### config.mk
export PLATFORM = ihp-sg13g2
export DESIGN_NAME = ps2_keyboard_rx
export DESIGN_NICKNAME = d
export VERILOG_FILES = /design/src/rtl/ps2_pkg.sv /design/src/rtl/ps2_byte_fifo.sv /design/src/rtl/ps2_keyboard_rx.sv
export SDC_FILE = /design/constraint.sdc
export NUM_CORES = 1
export LEC_CHECK = 0
export ABC_CLOCK_PERIOD_IN_PS = 4250
export BUFFER_PORTS_ARGS = -buffer_cell sg13g2_buf_2
export CELL_PAD_IN_SITES_DETAIL_PLACEMENT = 1
export CELL_PAD_IN_SITES_GLOBAL_PLACEMENT = 1
export CORE_MARGIN = 20
export CORE_UTILIZATION = 56
export CTS_BUF_LIST = sg13g2_buf_4
export CTS_CLUSTER_DIAMETER = 40
export DETAILED_ROUTE_END_ITERATION = 7
export PLACE_DENSITY = 0.86
export SYNTH_ARGS = -nofsm -noshare
export SYNTH_HDL_FRONTEND = slang
export SYNTH_HIERARCHICAL = 1
export SYNTH_SLANG_ARGS = --single-unit
### constraint.sdc
create_clock -name clk -period 4.25 [get_ports clk]
set_input_delay 0.6375 -clock clk [delete_from_list [all_inputs] [get_ports clk]]
set_output_delay 0.6375 -clock clk [all_outputs]
set_load 0.02 [all_outputs]
### src/rtl/ps2_pkg.sv
`default_nettype none
// ============================================================================
// ps2_pkg : shared port IDs, status bit positions and frame-state encoding
// Rev 1.0
// ============================================================================
package ps2_pkg;

    localparam logic [7:0] PS2_DATA   = 8'd3;
    localparam logic [7:0] PS2_STATUS = 8'd13;

    localparam int ST_NEMPTY = 0;
    localparam int ST_FULL   = 1;
    localparam int ST_OVF    = 2;
    localparam int ST_FERR   = 3;

    typedef enum logic [1:0] {
        IDLE   = 2'd0,
        DATA   = 2'd1,
        PARITY = 2'd2,
        STOP   = 2'd3
    } frame_state_t;

endpackage
`default_nettype wire

### src/rtl/ps2_byte_fifo.sv
`default_nettype none
// ============================================================================
// ps2_byte_fifo : byte FIFO with registered empty/full and dropped-push report
// Rev 1.0
// ============================================================================
module ps2_byte_fifo #(
    parameter int FIFO_AW = 2
) (
    input  logic       clk,
    input  logic       reset,
    input  logic       push,
    input  logic       pop,
    input  logic [7:0] din,
    output logic [7:0] dout,
    output logic       empty,
    output logic       full,
    output logic       drop
);

    localparam int                 DEPTH   = 2 ** FIFO_AW;
    localparam logic [FIFO_AW:0]   CNT_ONE = (FIFO_AW + 1)'(1);
    localparam logic [FIFO_AW:0]   CNT_MAX = (FIFO_AW + 1)'(DEPTH);
    localparam logic [FIFO_AW-1:0] PTR_ONE = FIFO_AW'(1);

    logic [7:0]         mem [DEPTH];
    logic [FIFO_AW-1:0] wr_ptr;
    logic [FIFO_AW-1:0] rd_ptr;
    logic [FIFO_AW:0]   count;
    logic [FIFO_AW:0]   count_nxt;
    logic               do_push;
    logic               do_pop;

    // A pop frees a slot in the same edge, so a push at full still lands.
    assign do_pop  = pop & ~empty;
    assign do_push = push & (~full | do_pop);
    assign drop    = push & full & ~do_pop;
    assign dout    = mem[rd_ptr];

    always_comb begin
        count_nxt = count;
        if (do_push && !do_pop)
            count_nxt = count + CNT_ONE;
        else if (!do_push && do_pop)
            count_nxt = count - CNT_ONE;
    end

    always_ff @(posedge clk or negedge reset) begin
        if (!reset) begin
            wr_ptr <= '0;
            rd_ptr <= '0;
            count  <= '0;
            empty  <= 1'b1;
            full   <= 1'b0;
        end else begin
            if (do_push) wr_ptr <= wr_ptr + PTR_ONE;
            if (do_pop)  rd_ptr <= rd_ptr + PTR_ONE;
            count <= count_nxt;
            empty <= (count_nxt == '0);
            full  <= (count_nxt == CNT_MAX);
        end
    end

    always_ff @(posedge clk) begin
        if (do_push) mem[wr_ptr] <= din;
    end

endmodule
`default_nettype wire

### src/rtl/ps2_keyboard_rx.sv
`default_nettype none
// ============================================================================
// ps2_keyboard_rx : PS/2 keyboard deframer with scan-code FIFO and PicoBlaze read ports
// Rev 1.0
// ============================================================================
module ps2_keyboard_rx
    import ps2_pkg::*;
#(
    parameter logic [7:0] DATA_PORT   = PS2_DATA,
    parameter logic [7:0] STATUS_PORT = PS2_STATUS,
    parameter int         FIFO_AW     = 2,
    parameter int         FILTER_LEN  = 8,
    parameter int         TIMEOUT_CYC = 100000
) (
    input  logic       clk,
    input  logic       reset,
    input  logic       ps2c,
    input  logic       DATA_IN,
    input  logic [7:0] port_id,
    input  logic       read_strobe,
    output logic [7:0] data_out,
    output logic       irq
);

    localparam int            TO_W    = $clog2(TIMEOUT_CYC);
    localparam logic [TO_W-1:0] TO_ONE  = TO_W'(1);
    localparam logic [TO_W-1:0] TO_LAST = TO_W'(TIMEOUT_CYC - 1);

    logic                  ps2c_meta, ps2c_sync;
    logic                  data_meta, data_sync;
    logic [FILTER_LEN-1:0] filt_sr;
    logic                  fclk;
    logic                  fall;

    frame_state_t          state;
    logic [2:0]            bit_cnt;
    logic [7:0]            shreg;
    logic                  par_bit;
    logic [TO_W-1:0]       to_cnt;

    logic                  frame_ok, push, frame_bad, pop, stat_rd;
    logic                  overflow, frame_err;
    logic [7:0]            fifo_dout;
    logic                  fifo_empty, fifo_full, fifo_drop;

    always_ff @(posedge clk or negedge reset) begin
        if (!reset) begin
            ps2c_meta <= 1'b1;
            ps2c_sync <= 1'b1;
            data_meta <= 1'b1;
            data_sync <= 1'b1;
            filt_sr   <= '1;
            fclk      <= 1'b1;
        end else begin
            ps2c_meta <= ps2c;
            ps2c_sync <= ps2c_meta;
            data_meta <= DATA_IN;
            data_sync <= data_meta;
            filt_sr   <= {filt_sr[FILTER_LEN-2:0], ps2c_sync};
            if (&filt_sr)
                fclk <= 1'b1;
            else if (~|filt_sr)
                fclk <= 1'b0;
        end
    end

    // High for exactly the cycle in which fclk is about to drop.
    assign fall = fclk & ~|filt_sr;

    always_ff @(posedge clk or negedge reset) begin
        if (!reset) begin
            state   <= IDLE;
            bit_cnt <= 3'd0;
            shreg   <= 8'h00;
            par_bit <= 1'b0;
            to_cnt  <= '0;
        end else if (fall) begin
            to_cnt <= '0;
            case (state)
                IDLE: begin
                    if (!data_sync) begin
                        state   <= DATA;
                        bit_cnt <= 3'd0;
                    end
                end
                DATA: begin
                    shreg   <= {data_sync, shreg[7:1]};
                    bit_cnt <= bit_cnt + 3'd1;
                    if (bit_cnt == 3'd7) state <= PARITY;
                end
                PARITY: begin
                    par_bit <= data_sync;
                    state   <= STOP;
                end
                default: state <= IDLE;
            endcase
        end else if (state != IDLE) begin
            if (to_cnt == TO_LAST) begin
                state  <= IDLE;
                to_cnt <= '0;
            end else begin
                to_cnt <= to_cnt + TO_ONE;
            end
        end
    end

    // Odd parity: data bits plus parity bit must contain an odd number of ones.
    assign frame_ok  = data_sync & (^{shreg, par_bit});
    assign push      = fall & (state == STOP) & frame_ok;
    assign frame_bad = fall & (state == STOP) & ~frame_ok;
    assign pop       = read_strobe & (port_id == DATA_PORT);
    assign stat_rd   = read_strobe & (port_id == STATUS_PORT);

    ps2_byte_fifo #(
        .FIFO_AW (FIFO_AW)
    ) u_fifo (
        .clk   (clk),
        .reset (reset),
        .push  (push),
        .pop   (pop),
        .din   (shreg),
        .dout  (fifo_dout),
        .empty (fifo_empty),
        .full  (fifo_full),
        .drop  (fifo_drop)
    );

    // A new error on the clearing edge takes priority over the clear.
    always_ff @(posedge clk or negedge reset) begin
        if (!reset) begin
            overflow  <= 1'b0;
            frame_err <= 1'b0;
        end else begin
            overflow  <= fifo_drop | (overflow & ~stat_rd);
            frame_err <= frame_bad | (frame_err & ~stat_rd);
        end
    end

    assign irq = ~fifo_empty;

    always_comb begin
        data_out = 8'h00;
        if (port_id == DATA_PORT) begin
            if (!fifo_empty) data_out = fifo_dout;
        end else if (port_id == STATUS_PORT) begin
            data_out[ST_NEMPTY] = ~fifo_empty;
            data_out[ST_FULL]   = fifo_full;
            data_out[ST_OVF]    = overflow;
            data_out[ST_FERR]   = frame_err;
        end
    end

endmodule
`default_nettype wire

==> impl_results.md, run 1 <==
* Status: finished, violations left
* Failing checks: fanout limit
* Ports at 22
* Tap Count at 0
* CTS Sinks at 87
* DP HPWL at 8510 microns
* Leak at 279 nW
* CP Max Fanout at 7
* End of the worst hold path: data_sync
* Final instance area at 8140 sq um
* Starting DRC count in detailed routing at 95
* Crit. End Element: output port
* Max-fanout violation count at 1
* Place WS at 1.78 ns
* Crit path DAT at 1.83 ns
* Initial antenna violation count at 0
* Final worst-path cycle share at 57.9%
* Die Wd at 155 microns
* DR vias/cell at 6.35
* Setup TNS at 0 ns
* Antenna Nets Post-Route at 0
* Grt ovf at 0
* CTS root buf: buf_4
* #FFs+latches synth at 87
* Total number of vias at 2724
* DIE AREA at 24100 sq um
* H-tree Lvls at 4
* Post-CTS Hold Buffers at 0
* FF-to-FF Start: filt_sr[2]
* R2R Setup Slk at 2.19 ns
* Top_reg_cell synth: dfrbpq_1
* Inserted Diodes at 0
* Synth area leader: dfrbpq_1
* Utilization after layout at 64.4%
* WS Path Type: input pin to output port
* Drt first pass iters at 4
* Hold depth at 0
* Fin nets at 435
* Core area at 12600 sq um
* Most common cell in the netlist: dfrbpq_1
* IO buf count at 21
* Hold Crit Start: data_meta
* Final hold vios at 0
* Unique masters post-synth at 38
* DP Area at 7840 sq um
* Minimum clock period at 2.46 ns
* DRT Wirelength at 11500 microns
* Vias in the first global route at 2913
* Worst min path class: register to register
* Rel. slew slack at 77.3%
* Final clock skew at 0.00624 ns
* Final setup margin at 1.79 ns
* Fmax at 406 MHz
* Largest net degree at the start of global routing at 17
* TritonCTS clock tree: done
* Area grow syn2layout at 9.18%
* Cell area after synthesis at 7450 sq um
* Routability cong. at 0.507
* Drt wl/cell at 26.8 microns
* Worst vdd ir at 0.00190 V
* Mean Syn Cell Area at 21.6 sq um
* Crit. Startpoint: port_id[6]
* Worst skew pair latency at 0.29 ns
* Most instantiated cells after synthesis: 87 x dfrbpq_1, 41 x mux2_1, 23 x nor2_1
* Synth Instances at 345
* Post-CTS setup buffer count at 0
* Unrepaired setup endpoints after global routing: false
* Cell Rows at 29
* CTS Buf Count at 17
* Synthesis warning total at 4
* Max Slew Vio Count at 0
* Worst Tran Pin Value at 0.570 ns
* Setup Viol. Count Final at 0
* Fillers at 744
* Fraction of layout cells with a size suffix above 1 at 12.1%
* Req. time, crit path at 3.61 ns
* First-pass GRT wire length at 18700 microns
* Type of origin of the critical path: input pin
* Power Density at 188 nW/um^2
* Post-cts sizing count at 0
* # Max-Cap Violations at 0
* Share of the synthesized area in the top cell type at 57.2%
* Worst reg2reg path depth at 6
* RR Endpoint: u_fifo/mem[2][6]
* GRT Overall Usage at 6.85%
* Clock tree buffer depth at 2
* Die Y at 155 microns
* Top post-synthesis cells by area: dfrbpq_1 57%, mux2_1 10%, mux4_1 4.1%
* Clock transition at path regs at 0.05 ns
* Post-route DRC violation count at 0
* Sequential area share after synthesis at 57.2%
* Starting density of the core at 59.0%
-- kinds of logic (layout without fill, tap and decap cells) --
logic type	after synthesis	count (layout)	share of synthesized area [%]
compound gates	32	32	4.31
xor+xnor	26	26	5.06
buf+inv	27	80	3.16
flops	87	87	57.2
mux	52	52	14.9
other cells	1	32	0.0974
simple gates	120	120	15.3
-- worst max-delay path by stage --
stage          slack, ns     endpoint  depth (start not counted)
5_1_grt             1.66  data_out[2]                          7
3_3_place_gp        1.87  data_out[1]                          7
4_1_cts             1.78  data_out[2]                          7
6_report            1.79  data_out[2]                          7
2_1_floorplan       2.20  data_out[1]                          5
3_5_place_dp        1.78  data_out[2]                          7
-- worst max-delay path: stages --
cell and delay, ns:
buf_2 0.06, nor4_1 0.25, nand2_1 0.12, nor3_1 0.45
a22oi_1 0.16, inv_1 0.05, buf_2 0.10
-- layout make-up --
cell class,count,area [sq um],area share [%]
repair buffers,37,307,3.77
inverters,17,92.5,1.14
multi-input cells,230,2950,36.2
clock buffers,17,247,3.03
clock inverters,9,49.0,0.602
tie cells,32,232,2.85
flip-flops and latches,87,4260,52.4
-- flip-flops by register name, summed over array words and instances, names as in the netlist, 2 cells and up --
name,flops
filt_sr,8
u_fifo/count,3
u_fifo/rd_ptr,2
u_fifo/mem,32
bit_cnt,3
to_cnt,17
shreg,8
state,2
u_fifo/wr_ptr,2
-- stage by stage --
stage               hold WS, ns  total power, mW  instances
finish                    0.201             1.53        429
floorplan                 0.184             1.18        376
CTS                       0.205             1.54        429
global placement          0.187             1.20        403
detailed placement        0.192             1.21        403
global route              0.208             1.57        429
-- placed cells by master (no fill, tap or decap), types with 4 or more instances in the layout --
| cell type | count |
|---|---|
| a21oi_1 | 12 |
| a22oi_1 | 5 |
| and2_1 | 6 |
| and3_1 | 4 |
| and4_1 | 4 |
| buf_1 | 16 |
| buf_2 | 21 |
| buf_4 | 17 |
| dfrbpq_1 | 87 |
| inv_1 | 26 |
| mux2_1 | 41 |
| mux4_1 | 8 |
| nand2_1 | 19 |
| nand2b_1 | 7 |
| nand3_1 | 16 |
| nand3b_1 | 4 |
| nand4_1 | 8 |
| nor2_1 | 23 |
| nor2b_1 | 4 |
| nor3_1 | 4 |
| nor4_1 | 7 |
| o21ai_1 | 10 |
| tiehi | 32 |
| xnor2_1 | 15 |
| xor2_1 | 11 |
-- routing by layer --
layer	global-route usage, %	wire [microns]
Metal3	10.1	4880
Metal4	0	87
Metal2	18.3	6500
Metal5	0	0
-- power by group --
part / switching [mW] / internal [mW]
registers: 0.0160 / 1.12
clock network: 0.183 / 0.152
logic: 0.0256 / 0.0260
total: 0.225 / 1.30
Note: power is estimated with default switching activity, not from simulation.
==> run 2: changes to the inputs <==
- ABC_CLOCK_PERIOD_IN_PS: 4250 -> 2600
- CORE_UTILIZATION: 56 -> 52
- PLACE_DENSITY: 0.86 -> 0.8
- clock period: 4.25 -> 2.6 ns (I/O delays scaled with it)
==> run 2 against run 1 <==
Effect of this change: the run still ends with fanout limit unresolved; utilization decreased by 4.4 points; worst hold slack lost 0.0042 ns; final cell count is the same; sequential share of layout area about the same; critical endpoint is now u_fifo/mem[2][2]; largest cell class unchanged.
==> impl_results.md, run 2 (synthesis results as in run 1) <==
* Crit. End Element: register
* Post-cts sizing count at 0 (unchanged)
* Crit path DAT at 2.16 ns (+0.33 ns)
* Die Wd at 160 microns (+2.8%)
* Inserted Diodes at 0 (unchanged)
* Most common cell after layout, fill and taps aside: dfrbpq_1
* Area of the multi-input gates at 2950 sq um (unchanged)
* First-pass GRT wire length at 19100 microns (+2.3%)
* Rel. slew slack at 78.3% (+1.0 points)
* H-tree Lvls at 4 (unchanged)
* Drt wl/cell at 27.0 microns (+1.0%)
* Grt ovf at 0 (unchanged)
* Status: finished, violations left
* Clock tree buffer depth at 2 (unchanged)
* CTS Sinks at 87 (unchanged)
* DP Area at 7840 sq um (about the same)
* Reg with most FFs: u_fifo/mem
* Final hold vios at 0 (unchanged)
* CP Max Fanout at 8 (+1)
* Fraction of layout cells with a size suffix above 1 at 12.4% (+0.23 points)
* Drt first pass iters at 4 (unchanged)
* Core area at 13600 sq um (+7.3%)
* Clock transition at path regs at 0.05 ns (about the same)
* Starting DRC count in detailed routing at 145 (+53%)
* # Max-Cap Violations at 0 (unchanged)
* Leak at 340 nW (+22%)
* Initial antenna violation count at 0 (unchanged)
* Worst skew pair latency at 0.29 ns (about the same)
* IO buf count at 21 (unchanged)
* Max reg flops at 32 (unchanged)
* Largest net degree at the start of global routing at 17 (unchanged)
* TritonCTS clock tree: done
* Setup Viol. Count Final at 0 (unchanged)
* Area occupied by registers at 4260 sq um (unchanged)
* Ports at 22 (unchanged)
* Tap Count at 0 (unchanged)
* CTS root buf: buf_4
* Type of origin of the critical path: register
* Final setup margin at 0.606 ns (-1.18 ns)
* Area grow syn2layout at 9.20% (about the same)
* Final worst-path cycle share at 76.7%
* Unrepaired setup endpoints after global routing: false
* DR vias/cell at 6.44 (+1.5%)
* Post-CTS setup buffer count at 0 (unchanged)
* Post-CTS Hold Buffers at 0 (unchanged)
* Vias in the first global route at 2986 (+2.5%)
* Req. time, crit path at 2.77 ns (-0.84 ns)
* Starting density of the core at 55.0% (-4.0 points)
* Wire length on Metal3 at 5190 microns (+6.3%)
* Worst vdd ir at 0.00527 V (+180%)
* Final clock skew at 0.00723 ns (+0.000983 ns)
* WS Path Type: register to register
* Power Density at 308 nW/um^2 (+64%)
* DP HPWL at 8510 microns (about the same)
* Fillers at 813 (+9.3%)
* Total number of vias at 2764 (+1.5%)
* Power Total at 2.50 mW (+64%)
* Place WS at 0.561 ns (-1.22 ns)
* Worst Tran Pin Value at 0.544 ns (-0.0261 ns)
* Worst min path class: register to register
* DIE AREA at 25500 sq um (+5.7%)
* Post-route DRC violation count at 0 (unchanged)
* Top Registers: u_fifo/mem x32, to_cnt x17
* Most frequent cells in the layout: 87 x dfrbpq_1, 41 x mux2_1, 32 x tiehi
* Minimum clock period at 1.99 ns
* Routed wl Metal4 at 142 microns (+63%)
* Max Slew Vio Count at 0 (unchanged)
* Die Y at 160 microns (+2.8%)
* Antenna Nets Post-Route at 0 (unchanged)
* Routability cong. at 0.522 (+3.0%)
* Max-fanout violation count at 1 (unchanged)
* DRT Wirelength at 11600 microns (+1.0%)
* Final instance area at 8140 sq um (about the same)
* Fmax at 501 MHz
* Cell Rows at 30 (+3.4%)
* Wire length on Metal2 at 6260 microns (-3.8%)
* Failing checks: fanout limit
* Hold slack at 0.197 ns (-0.00419 ns)
* Fin nets at 435 (unchanged)
* GRT Overall Usage at 6.46% (-0.39 points)
* CTS Buf Count at 17 (unchanged)
* Setup TNS at 0 ns (unchanged)
## run 2: path summary, 6_finish.rpt
check	start	cells past startpoint	to	slack, ns
min in group asynchronous	reset	1	filt_sr[3]	0.34
setup reg to reg	filt_sr[5]	6	u_fifo/mem[2][2]	0.61
hold / removal	data_meta	0	data_sync	0.20
hold reg to reg	data_meta	0	data_sync	0.20
max in group asynchronous	reset	4	u_fifo/empty	1.54
setup / recovery	filt_sr[5]	6	u_fifo/mem[2][2]	0.61
## run 2: worst max-delay path, stage by stage, from the launching register on
cell and delay [ns]:
dfrbpq_1 0.22, nand4_1 0.29, nor4_1 0.38, and3_1 0.25, buf_1 0.17, and4_1 0.35, mux2_1 0.23
## run 2: layout make-up
type	count	share of cell area [%]
Clock inverter	9	0.602
Inverter	17	1.14
Multi-Input combinational cell	230	36.2
Sequential cell	87	52.4
Timing Repair Buffer	37	3.79
Tie cell	32	2.85
Clock buffer	17	3.03
## run 2: per-layer routing
| metal | global-route usage, % | up-vias | part of all wire (%) |
|---|---|---|---|
| Metal5 | 0 | - | 0 |
| Metal4 | 0 | 0 | 1.2 |
| Metal3 | 10.5 | 32 | 45 |
| Metal2 | 16.0 | 1312 | 54 |
| Metal1 | - | 1420 | - |
## run 2: where the power goes
| part | internal, mW | switching (mW) |
|---|---|---|
| clock | 0.249 | 0.307 |
| sequential | 1.84 | 0.0287 |
| combinational | 0.0424 | 0.0397 |
## run 2: stage by stage
| step | utilization (%) | cells |
|---|---|---|
| 4_1_cts | 60.1 | 429 |
| 6_report | 60.1 | 429 |
| 3_5_place_dp | 57.9 | 403 |
| 2_1_floorplan | - | 376 |
| 3_3_place_gp | 57.9 | 403 |
| 5_1_grt | 60.1 | 429 |
